**config.mk**
```make
export PLATFORM = asap7
export DESIGN_NAME = shift_add_mul_ctrl
export DESIGN_NICKNAME = d
export VERILOG_FILES = /design/src/rtl/mul_pkg.sv /design/src/rtl/multi_reg.sv /design/src/rtl/shift_add_mul_ctrl.sv
export SDC_FILE = /design/constraint.sdc
export NUM_CORES = 1
export LEC_CHECK = 0
export BUFFER_PORTS_ARGS = -buffer_cell BUFx4_ASAP7_75t_R
export CAP_MARGIN = 20
export CORE_MARGIN = 1
export CORE_UTILIZATION = 61
export CORNER = TC
export CTS_CLUSTER_DIAMETER = 50
export CTS_CLUSTER_SIZE = 25
export DETAILED_ROUTE_END_ITERATION = 16
export PLACE_DENSITY = 0.9
export SLEW_MARGIN = 30
export SYNTH_ARGS = -nofsm -noshare
export SYNTH_HDL_FRONTEND = slang
export SYNTH_HIERARCHICAL = 1
export SYNTH_MINIMUM_KEEP_SIZE = 0
export SYNTH_SLANG_ARGS = --single-unit
```
**constraint.sdc**
```tcl
# times in ps, capacitances in fF
create_clock -name Clk -period 1660 [get_ports Clk]
set_clock_uncertainty 15 [all_clocks]
set_input_delay 166 -clock Clk [delete_from_list [all_inputs] [get_ports Clk]]
set_output_delay 166 -clock Clk [all_outputs]
set_load 2 [all_outputs]
```
**src/rtl/mul_pkg.sv**
```systemverilog
// +-----------------------------------------------------------------------+
// | mul_pkg : shared types and constants for the shift-add multiply unit  |
// | Revision: 1.0                                                         |
// +-----------------------------------------------------------------------+
`default_nettype none

package mul_pkg;

  typedef enum logic [1:0] {
    IDLE = 2'd0,
    RUN  = 2'd1,
    FIX  = 2'd2,
    DONE = 2'd3
  } mul_state_t;

  localparam logic [1:0] OP_MUL    = 2'b00;
  localparam logic [1:0] OP_MULH   = 2'b01;
  localparam logic [1:0] OP_MULHSU = 2'b10;
  localparam logic [1:0] OP_MULHU  = 2'b11;

  localparam int MUL_ITER = 32;

  // 0x80000000 maps to itself, which is the correct unsigned magnitude.
  function automatic logic [31:0] mag_of(input logic [31:0] v, input logic is_signed);
    return (is_signed && v[31]) ? (~v + 32'd1) : v;
  endfunction

endpackage

`default_nettype wire

```
**src/rtl/multi_reg.sv**
```systemverilog
// +-----------------------------------------------------------------------+
// | multi_reg : loadable right-shift register with a zero guard MSB       |
// | Revision: 1.0                                                         |
// +-----------------------------------------------------------------------+
`default_nettype none

module multi_reg #(
  parameter int WIDTH = 33
) (
  input  logic             Clk,
  input  logic             Reset,
  input  logic             Load,
  input  logic [WIDTH-1:0] D,
  input  logic             ShiftR_En,
  input  logic             ShiftR_In,
  output logic [WIDTH-1:0] Q
);

  logic [WIDTH-1:0] r_q;

  // The MSB is a guard bit kept at zero; shifted-in data lands just below it.
  always_ff @(posedge Clk) begin
    if (Reset) begin
      r_q <= '0;
    end else if (Load) begin
      r_q <= D;
    end else if (ShiftR_En) begin
      r_q <= {1'b0, ShiftR_In, r_q[WIDTH-2:1]};
    end
  end

  assign Q = r_q;

endmodule

`default_nettype wire

```
**src/rtl/shift_add_mul_ctrl.sv**
```systemverilog
// +-----------------------------------------------------------------------+
// | shift_add_mul_ctrl : multi-cycle RV32M radix-2 shift-add multiplier   |
// | Revision: 1.0                                                         |
// +-----------------------------------------------------------------------+
`default_nettype none

module shift_add_mul_ctrl
  import mul_pkg::*;
(
  input  logic        Clk,
  input  logic        Reset,
  input  logic        Flush,
  input  logic        In_Valid,
  output logic        In_Ready,
  input  logic [1:0]  Op,
  input  logic [31:0] Rs1,
  input  logic [31:0] Rs2,
  output logic        Out_Valid,
  input  logic        Out_Ready,
  output logic [31:0] Out_Result
);

  mul_state_t  r_state, w_state_nxt;
  logic [32:0] r_m;
  logic [4:0]  r_cnt;
  logic        r_neg, r_hi;
  logic [31:0] r_result;

  logic        w_s1, w_s2, w_accept, w_fix_latch, w_sub_rst;
  logic        w_a_load, w_q_load, w_q_shift;
  logic [31:0] w_mag1, w_mag2;
  logic [32:0] w_a, w_q, w_a_d, w_sum;
  logic [63:0] w_prod_raw, w_prod;
  logic        w_unused;

  assign w_s1   = (Op != OP_MULHU);
  assign w_s2   = (Op == OP_MULH);
  assign w_mag1 = mag_of(Rs1, w_s1);
  assign w_mag2 = mag_of(Rs2, w_s2);

  assign w_sum      = w_a + (w_q[0] ? r_m : 33'd0);
  assign w_prod_raw = {w_a[31:0], w_q[31:0]};
  assign w_prod     = r_neg ? (~w_prod_raw + 64'd1) : w_prod_raw;
  assign w_sub_rst  = Reset | Flush;
  assign w_unused   = w_q[32];

  always_comb begin
    w_state_nxt = r_state;
    w_accept    = 1'b0;
    w_a_load    = 1'b0;
    w_a_d       = '0;
    w_q_load    = 1'b0;
    w_q_shift   = 1'b0;
    w_fix_latch = 1'b0;
    case (r_state)
      IDLE: begin
        if (!Flush && In_Valid) begin
          w_accept    = 1'b1;
          w_a_load    = 1'b1;
          w_q_load    = 1'b1;
          w_state_nxt = RUN;
        end
      end
      RUN: begin
        if (Flush) begin
          w_state_nxt = IDLE;
        end else begin
          w_a_load  = 1'b1;
          w_a_d     = {1'b0, w_sum[32:1]};
          w_q_shift = 1'b1;
          if (r_cnt == 5'(MUL_ITER - 1)) w_state_nxt = FIX;
        end
      end
      FIX: begin
        if (Flush) begin
          w_state_nxt = IDLE;
        end else begin
          w_fix_latch = 1'b1;
          w_state_nxt = DONE;
        end
      end
      DONE: begin
        if (Flush || Out_Ready) w_state_nxt = IDLE;
      end
      default: w_state_nxt = IDLE;
    endcase
  end

  always_ff @(posedge Clk) begin
    if (Reset) begin
      r_state  <= IDLE;
      r_m      <= '0;
      r_cnt    <= '0;
      r_neg    <= 1'b0;
      r_hi     <= 1'b0;
      r_result <= '0;
    end else begin
      r_state <= w_state_nxt;
      if (w_accept) begin
        r_m   <= {1'b0, w_mag1};
        r_cnt <= '0;
        r_neg <= (w_s1 & Rs1[31]) ^ (w_s2 & Rs2[31]);
        r_hi  <= (Op != OP_MUL);
      end else if (w_q_shift) begin
        r_cnt <= r_cnt + 5'd1;
      end
      if (w_fix_latch) r_result <= r_hi ? w_prod[63:32] : w_prod[31:0];
    end
  end

  multi_reg #(.WIDTH(33)) u_a_reg (
    .Clk       (Clk),
    .Reset     (w_sub_rst),
    .Load      (w_a_load),
    .D         (w_a_d),
    .ShiftR_En (1'b0),
    .ShiftR_In (1'b0),
    .Q         (w_a)
  );

  multi_reg #(.WIDTH(33)) u_q_reg (
    .Clk       (Clk),
    .Reset     (w_sub_rst),
    .Load      (w_q_load),
    .D         ({1'b0, w_mag2}),
    .ShiftR_En (w_q_shift),
    .ShiftR_In (w_sum[0]),
    .Q         (w_q)
  );

  assign In_Ready   = (r_state == IDLE);
  assign Out_Valid  = (r_state == DONE);
  assign Out_Result = r_result;

endmodule

`default_nettype wire

```
==> run_results.csv, run 1 <==
group,metric,value,unit
clock_network,cts_sinks,138,
setup_path,r2r_cells,12,
timing,fin_crit,626,ps
clock_network,clock_latency,90,ps
clock_network,clkTransAtPathRegs,16,ps
min_path,hold_depth,1,
setup_path,critPathBufInv,1,
pwr,vdd_drop_max,723,uV
grt,grt_pass1_wl,6940,um
final_layout,diodes,0,
timing,timing_hold_violations_final,0,
clock_network,cts_buffers,17,
clock_network,cts_tree,"done",
detailed_routing,detail_route.drc_violations,0,
logic_synthesis,synth_warnings,34,
clock_network,htree_levels,4,
floorplanning,start_util,61.7,%
floorplanning,core,319,um2
min_path,min_path_type,"reg2reg",
timing,setup_viol,0,
final_layout,fin_nets,1856,
pwr,power_density,1350,nW/um2
floorplanning,fp.dieH,20.0,um
setup_path,crit_path_cell_trace,"BUFx4 -> OR5x1 -> OR5x1 -> OR5x1 -> OR5x1 -> OR4x1 -> OR3x1 -> OR4x1 -> NAND2x1 -> XNOR2x2 -> AND3x1 -> AO21x1",
setup_path,crit_path_top_delay_cell,"OR5x1",
final_layout,final_util,66.0,%
floorplanning,rows,66,
min_path,hold_end,"Out_Result[21]",
clock_network,cts_root_buffer,"BUFx4",
final_layout,drive_above_1_share,36.2,%
detailed_routing,drtPass1Iterations,6,
detailed_routing,drt-m2-wl,1590,um
detailed_routing,viasPerCell,8.30,
grt,grt_overflow,0,
detailed_routing,m4_wirelength,629,um
placement,routabilityCongestion,0.649,
placement,dpl_cell_area,204,um2
clock_network,ctsResizeCount,0,
logic_synthesis,syn_area_per_cell,0.112,um2
min_path,holdCritStartpoint,"Out_Result[21]",
timing,fmax,1600,MHz
floorplanning,die_w,20.0,um
detailed_routing,ant_nets,0,
timing,worstMarginPinSlew,237,ps
outcome,outcome,"finished clean",
setup_path,critPathMaxStageDelay,74,ps
clock_network,cts_setup_buffers,0,
final_layout,syn_to_final_growth,6.84,%
clock_network,holdBufCountCts,0,
logic_synthesis,syn-instance-count,1764,
clock_network,cts_max_path_buffers,2,
timing,min_period_over_period,37.7,%
setup_path,endpoint_kind,"register",
detailed_routing,detail_route.wl_per_cell,2.30,um
floorplanning,die_area,399,um2
setup_path,regToRegSetupSlack,1110,ps
logic_synthesis,synth_area,197,um2
grt,grt_pass1_vias,14100,
pwr,power.leakage,224,nW
timing,grt_setup_unrepaired,"false",
final_layout,design_area,211,um2
final_layout,nFillCells,1576,
setup_path,worstSetupStartpointType,"primary input",
timing,slew_headroom,25.8,%
setup_path,arrival,689,ps
job,max_cap_violations,0,
timing,tns,0,ps
floorplanning,boundaryPins,105,
setup_path,cp_common_cell,"OR5x1",
detailed_routing,vias,16000,
setup_path,r2r-start,"u_q_reg/Q[0]",
placement,io_buffers,104,
timing,final_max_slew_viol_count,0,
grt,grt_max_degree,77,
setup_path,timing.rr.end,"u_a_reg/Q[23]",
grt,grt_use_total,13.1,%
detailed_routing,drt_wl_total,4430,um
setup_path,worstPathRequired,1723,ps
setup_path,cp_top_family,"simple AND/OR/NAND/NOR gates",
placement,hpwlAfterDp,3360,um
setup_path,critical_path_class,"in2reg",
detailed_routing,drtIter0Drc,509,
setup_path,cp_max_fo,8,
detailed_routing,wl_m3,2090,um
## worst max-delay path by stage
stage | from | to | slack [ps] | depth (start not counted)
2_1_floorplan | Rs2[4] | u_q_reg/Q[30] | 996 | 12
3_3_place_gp | Rs2[3] | u_q_reg/Q[30] | 952 | 12
3_5_place_dp | Rs2[3] | u_q_reg/Q[30] | 946 | 12
4_1_cts | Rs2[3] | u_q_reg/Q[30] | 1036 | 12
5_1_grt | Rs2[3] | u_q_reg/Q[30] | 1030 | 12
6_report | Rs2[3] | u_q_reg/Q[30] | 1034 | 12
## placed cells by master, fill, tap and decap left out, drive strengths merged, types with 4 or more instances in the layout
cell type,instances
OR2,37
OR3,100
INV,201
AO22,5
OA211,76
XNOR2,113
AO221,19
AND4,16
AO32,7
AOI211,9
BUF,143
OA31,4
AOI22,13
OR5,20
OAI21,26
NOR3,5
MAJ,10
AO21,224
AOI21,42
NOR2,96
AND2,102
DFFHQN,138
OA21,99
AO211,7
NAND2,84
OR4,47
TIELO,4
XOR2,40
AND3,102
## sequential cells by signal, indices dropped and copies added, names as in the netlist
name	count
Out_Result	32
r_cnt	5
r_hi	1
r_m	32
r_neg	1
r_state	2
u_a_reg/Q	33
u_q_reg/Q	32
## metrics by stage
step,total power [mW],std cells,hold WS [ps],setup slack [ps]
final,0.284,1930,45.7,1034
after global routing,0.290,1930,47.3,1030
after CTS,0.284,1926,45.3,1036
after detailed placement,0.169,1894,44.7,946
after global placement,0.168,1891,45.4,952
after floorplan,0.159,1767,41.4,996
## worst reg2reg max path: cells and delay by family (launching register included)
| family | cells | stage delay [ps] |
|---|---|---|
| AOI/OAI and AO/OA | 9 | 345 |
| buffers and inverters | 2 | 86 |
| DFF | 1 | 60 |
| and+or+nand+nor | 1 | 26 |
## metal layers
| metal | share of wire, % | GRT usage [%] |
|---|---|---|
| M2 | 36 | 31.9 |
| M3 | 47 | 25.6 |
| M4 | 14 | 2.83 |
| M5 | 2.7 | 3.05 |
| M6 | 0.090 | 0 |
| M7 | 0 | 0 |
## layout make-up
type | count | area [um2] | area share [%]
multi-input combinational | 1311 | 139 | 66.0
sequential | 138 | 40.2 | 19.1
timing repair buffer | 119 | 12.3 | 5.85
inverter | 194 | 8.59 | 4.08
clock buffer | 24 | 5.51 | 2.62
tap | 132 | 3.85 | 1.83
clock inverter | 8 | 0.948 | 0.450
tie | 4 | 0.175 | 0.0830
## power by group
group | switching [mW] | leakage, nW | total (mW) | internal, mW
clock network | 0.0446 | 9.29 | 0.117 | 0.0728
registers | 0.00318 | 30.4 | 0.105 | 0.102
logic | 0.0315 | 185 | 0.0619 | 0.0302
Power figures use the tool's default switching activity.
==> run 2, diff against run 1 <==
- CORE_UTILIZATION: 61 -> 56
- PLACE_DENSITY: 0.9 -> 0.88
- clock period: 1660 -> 500 ps (I/O delays scaled with it)
==> run 2 against run 1 <==
Against the previous run:
- register-to-register slack worse by 1100 ps
- clock power grew to 2.9 times the previous value
- die area rose by 8.0%
- flip-flop and latch count unchanged
==> run_results.csv, run 2 (synthesis gave the netlist of run 1 again) <==
group,metric,value,unit
outcome,outcome,"finished clean",
min_path,min_path_type,"in2reg",
timing,worst_slack,10.3,ps
floorplanning,core,349,um2
floorplanning,boundaryPins,105,
timing,fmax,2040,MHz
detailed_routing,detail_route.drc_violations,0,
detailed_routing,vias,16300,
floorplanning,rows,69,
detailed_routing,ant_nets,0,
floorplanning,start_util,56.5,%
final_layout,syn_to_final_growth,9.00,%
detailed_routing,wl_m3,2160,um
pwr,vdd_drop_max,2300,uV
final_layout,final_common_cell,"AO21x1",
timing,timing_hold_violations_final,0,
setup_path,cp_max_fo,18,
pwr,power_density,4170,nW/um2
timing,min_period_over_period,97.9,%
detailed_routing,drt_wl_total,4540,um
setup_path,arrival,546,ps
clock_network,cts_max_path_buffers,2,
timing,worstMarginPinSlew,213,ps
setup_path,worstPathRequired,557,ps
detailed_routing,drtPass1Iterations,6,
clock_network,cts_buffers,17,
final_layout,final_util,61.6,%
grt,grt_pass1_wl,7090,um
setup_path,timing.rr.end,"u_a_reg/Q[27]",
clock_network,clock_latency,90,ps
placement,pre_cts_slack,-5.51,ps
placement,io_buffers,104,
detailed_routing,detail_route.wl_per_cell,2.27,um
grt,grt_max_degree,63,
timing,slew_headroom,33.4,%
timing,grt_setup_unrepaired,"false",
setup_path,worstSetupStartpointType,"register",
clock_network,cts_root_buffer,"BUFx4",
final_layout,drive_above_1_share,38.3,%
final_layout,layout_common_cells,"AO21x1 (224), INVx1 (188), DFFHQNx1 (138)",
setup_path,r2r-start,"u_q_reg/Q[0]",
clock_network,cts_setup_buffers,0,
grt,grt_pass1_vias,14400,
timing,setup_viol,0,
floorplanning,die_area,431,um2
final_layout,fin_nets,1920,
final_layout,largest_register_ffs,33,
timing,hold-worst-slack,5.88,ps
setup_path,critical_path_class,"reg2reg",
setup_path,r2r_cells,14,
grt,grt_use_total,12.5,%
clock_network,clkTransAtPathRegs,17,ps
detailed_routing,drt-m2-wl,1600,um
setup_path,startpoint,"u_q_reg/Q[0]",
timing,final_max_slew_viol_count,0,
detailed_routing,m4_wirelength,679,um
setup_path,endpoint_kind,"register",
placement,routabilityCongestion,0.648,
floorplanning,fp.dieH,20.8,um
final_layout,diodes,0,
detailed_routing,drtIter0Drc,419,
placement,hpwlAfterDp,3520,um
floorplanning,die_w,20.8,um
timing,fin_crit,490,ps
setup_path,endpoint,"u_a_reg/Q[27]",
job,max_cap_violations,0,
pwr,power.leakage,232,nW
grt,grt_overflow,0,
min_path,hold_depth,4,
clock_network,htree_levels,4,
detailed_routing,viasPerCell,8.14,
setup_path,regToRegSetupSlack,10,ps
clock_network,cts_sinks,138,
clock_network,cts_tree,"done",
[run 2: layout make-up]
| class | instances | area, um2 |
|---|---|---|
| inverters | 194 | 8.59 |
| tie cells | 4 | 0.175 |
| repair buffers | 183 | 17.6 |
| clock buffers | 24 | 4.64 |
| multi-input cells | 1311 | 139 |
| clock inverters | 7 | 0.627 |
| well taps | 138 | 4.02 |
| flip-flops and latches | 138 | 40.2 |
| fillers | 1680 | 134 |
[run 2: metal layers]
metal	up-vias	GRT usage, %	share of wire (%)
M4	94	3.36	15
M5	4	2.66	2.1
M1	6269	-	-
M3	1306	24.7	48
M6	2	0	0.022
M2	8601	30.2	35
M7	-	0	0
[run 2: where the power goes]
| group | switching (mW) | internal (mW) |
|---|---|---|
| clock network | 0.142 | 0.196 |
| registers | 0.0101 | 0.339 |
| logic | 0.106 | 0.104 |
| total | 0.258 | 0.639 |
[run 2: per-stage QoR]
stage	power [mW]	area, um2	setup TNS (ps)	std cells
floorplan	0.528	197	-16.8	1767
CTS	0.895	215	0	1996
finish	0.897	215	0	1999
global placement	0.561	208	-3.55	1944
detailed placement	0.564	208	-7.01	1946
global route	0.917	215	0	1999
[run 2: worst min-delay path by stage]
stage / startpoint / slack, ps / endpoint
finish: Rs1[12] / 6 / r_m[12]
global placement: Out_Result[26] / 45 / Out_Result[26]
CTS: Rs1[18] / 0.2 / r_m[18]
global route: Rs1[12] / 0.5 / r_m[12]
floorplan: Out_Result[21] / 41 / Out_Result[21]
detailed placement: Out_Result[26] / 45 / Out_Result[26]
[run 2: critical path, cell delays in order, from the launching register on]
cell and delay [ps]:
DFFHQNx1 62, INVx2 29, INVx3 27, BUFx6f 35, BUFx3 25, OR3x1 36, NAND2x1 34, AND3x1 41
OA31x2 31, OA31x2 27, OR3x1 17, XOR2x2 22, AND2x2 19, AND3x1 24, AO21x1 16
[run 2: what timing repair did]
| item | in CTS | in global routing |
|---|---|---|
| endpoints found under the setup margin | 0 | 3 |
| endpoints found under the hold margin | 15 | 3 |
| resized for setup | 0 | 1 |
| hold buffers | 19 | 3 |
==> run 3, diff against run 2 <==
==> constraint.sdc (replaced) <==
# times in ps, capacitances in fF
create_clock -name Clk -period 500 [get_ports Clk]
set_clock_uncertainty 15 [all_clocks]
set_input_delay 25 -clock Clk [delete_from_list [all_inputs] [get_ports Clk]]
set_output_delay 25 -clock Clk [all_outputs]
set_load 2 [all_outputs]
==> run 3 against run 2 <==
Against the previous run:
- die area unchanged
- first-iteration DRC count up 10%
- sequential share of layout area down 0.62 points
- critical endpoint is now u_a_reg/Q[23]
==> run_results.csv, run 3 (synthesis gave the netlist of run 1 again) <==
group,metric,value,unit
floorplanning,fp.dieH,20.8,um
final_layout,ff_latch_area,40.2,um2
final_layout,final_common_cell,"AO21x1",
outcome,outcome,"finished clean",
setup_path,regToRegSetupSlack,23,ps
clock_network,htree_levels,4,
final_layout,largest_register_ffs,33,
timing,slew_headroom,33.6,%
setup_path,critical_path_class,"reg2reg",
grt,grt_use_total,13.6,%
job,max_cap_violations,0,
final_layout,final_util,63.7,%
timing,grt_setup_unrepaired,"false",
floorplanning,die_w,20.8,um
setup_path,cp_max_fo,65,
pwr,power_density,4140,nW/um2
detailed_routing,drtPass1Iterations,5,
setup_path,arrival,537,ps
clock_network,clock_latency,88,ps
final_layout,syn_to_final_growth,12.7,%
timing,fmax,2100,MHz
min_path,min_path_type,"in2reg",
clock_network,cts_sinks,138,
clock_network,cts_root_buffer,"BUFx4",
floorplanning,rows,69,
final_layout,multi_input_area,139,um2
floorplanning,boundaryPins,105,
floorplanning,die_area,431,um2
final_layout,nFillCells,1625,
final_layout,fin_nets,2016,
setup_path,worstSetupStartpointType,"register",
detailed_routing,drtIter0Drc,461,
detailed_routing,detail_route.wl_per_cell,2.34,um
timing,setup_viol,0,
placement,io_buffers,104,
placement,hpwlAfterDp,3510,um
clock_network,cts_tree,"done",
pwr,vdd_drop_max,2430,uV
setup_path,endpoint_kind,"register",
timing,fin_crit,477,ps
grt,grt_pass1_vias,15100,
timing,min_period_over_period,95.4,%
final_layout,layout_common_cells,"AO21x1 (224), INVx1 (188), DFFHQNx1 (138)",
grt,grt_pass1_wl,7610,um
pwr,power.leakage,239,nW
detailed_routing,viasPerCell,8.21,
detailed_routing,vias,17200,
grt,grt_overflow,0,
detailed_routing,drt_wl_total,4910,um
timing,worstMarginPinSlew,212,ps
timing,tns,0,ps
detailed_routing,detail_route.drc_violations,0,
floorplanning,start_util,56.5,%
clock_network,cts_max_path_buffers,2,
grt,grt_max_degree,66,
placement,routabilityCongestion,0.632,
clock_network,cts_buffers,17,
timing,timing_hold_violations_final,0,
floorplanning,core,349,um2
detailed_routing,ant_nets,0,
final_layout,drive_above_1_share,41.3,%
clock_network,ctsResizeCount,0,
setup_path,worstPathRequired,559,ps
timing,final_max_slew_viol_count,0,
clock_network,clkTransAtPathRegs,16,ps
final_layout,diodes,0,
## run 3: cell count changes in the layout (fill, tap and decap cells not counted), moves of 2 or more
cell          previous run  this run
BUFx3                   50        40
INVx3                    5         3
BUFx6f                   7         4
BUFx4f                   3         0
INVx6                    2         0
BUFx2                   23       131
CKINVDCx5p33             0         2
INVx5                    1         5
## run 3: worst paths after layout
kind | cells after the start | endpoint | from
setup / recovery | 12 | u_a_reg/Q[23] | u_q_reg/Q[0]
hold reg to reg | 1 | Out_Result[21] | Out_Result[21]
setup reg to reg | 12 | u_a_reg/Q[23] | u_q_reg/Q[0]
hold / removal | 5 | u_q_reg/Q[18] | Rs2[18]
## run 3: routing by layer
| layer | vias to the layer above | global-route usage [%] | routed length (um) |
|---|---|---|---|
| M7 | - | 0 | 0 |
| M3 | 1583 | 27.6 | 2420 |
| M4 | 104 | 3.53 | 748 |
| M2 | 9053 | 32.0 | 1640 |
| M6 | 0 | 0 | 0 |
| M5 | 0 | 2.54 | 92 |
| M1 | 6461 | - | - |
## run 3: through the flow
stage | hold slack, ps | area [um2] | std cells | power (mW) | setup WS [ps]
floorplan | 28.2 | 197 | 1767 | 0.528 | 0.997
global placement | 45.4 | 207 | 1933 | 0.560 | 2.16
detailed placement | 46.4 | 207 | 1933 | 0.563 | -4.90
CTS | 0.181 | 222 | 2088 | 0.914 | 32.7
global route | 0.752 | 222 | 2095 | 0.938 | 18.0
finish | 5.60 | 222 | 2095 | 0.921 | 22.8
## run 3: cell type report
| type | instances | share of cell area [%] |
|---|---|---|
| inverters | 194 | 3.86 |
| flip-flops and latches | 138 | 18.1 |
| well taps | 138 | 1.81 |
| clock buffers | 21 | 1.97 |
| repair buffers | 279 | 11.0 |
| multi-input cells | 1311 | 62.5 |
| clock inverters | 10 | 0.616 |
| tie cells | 4 | 0.0787 |
## run 3: critical path: stages (launching register included)
cell and delay (ps):
DFFHQNx1 60, INVx2 17, BUFx10 32, AO21x1 45
AO211x2 30, AOI211x1 29, OA222x2 44, AO21x1 36
AO21x1 34, AND3x1 28, OA21x2 23, AND3x1 24
AO21x1 17
## run 3: where the power goes
part / leakage [nW] / switching (mW) / total (mW) / internal [mW]
clock network: 7.75 / 0.149 / 0.344 / 0.195
registers: 30.4 / 0.0105 / 0.349 / 0.338
logic: 200 / 0.112 / 0.228 / 0.116
total: 239 / 0.272 / 0.921 / 0.649
## run 3: repair_timing
| action | in CTS | in global routing |
|---|---|---|
| hold buffers | 124 | 5 |
| endpoints found under the hold margin | 79 | 5 |
| setup buffers | 0 | 0 |
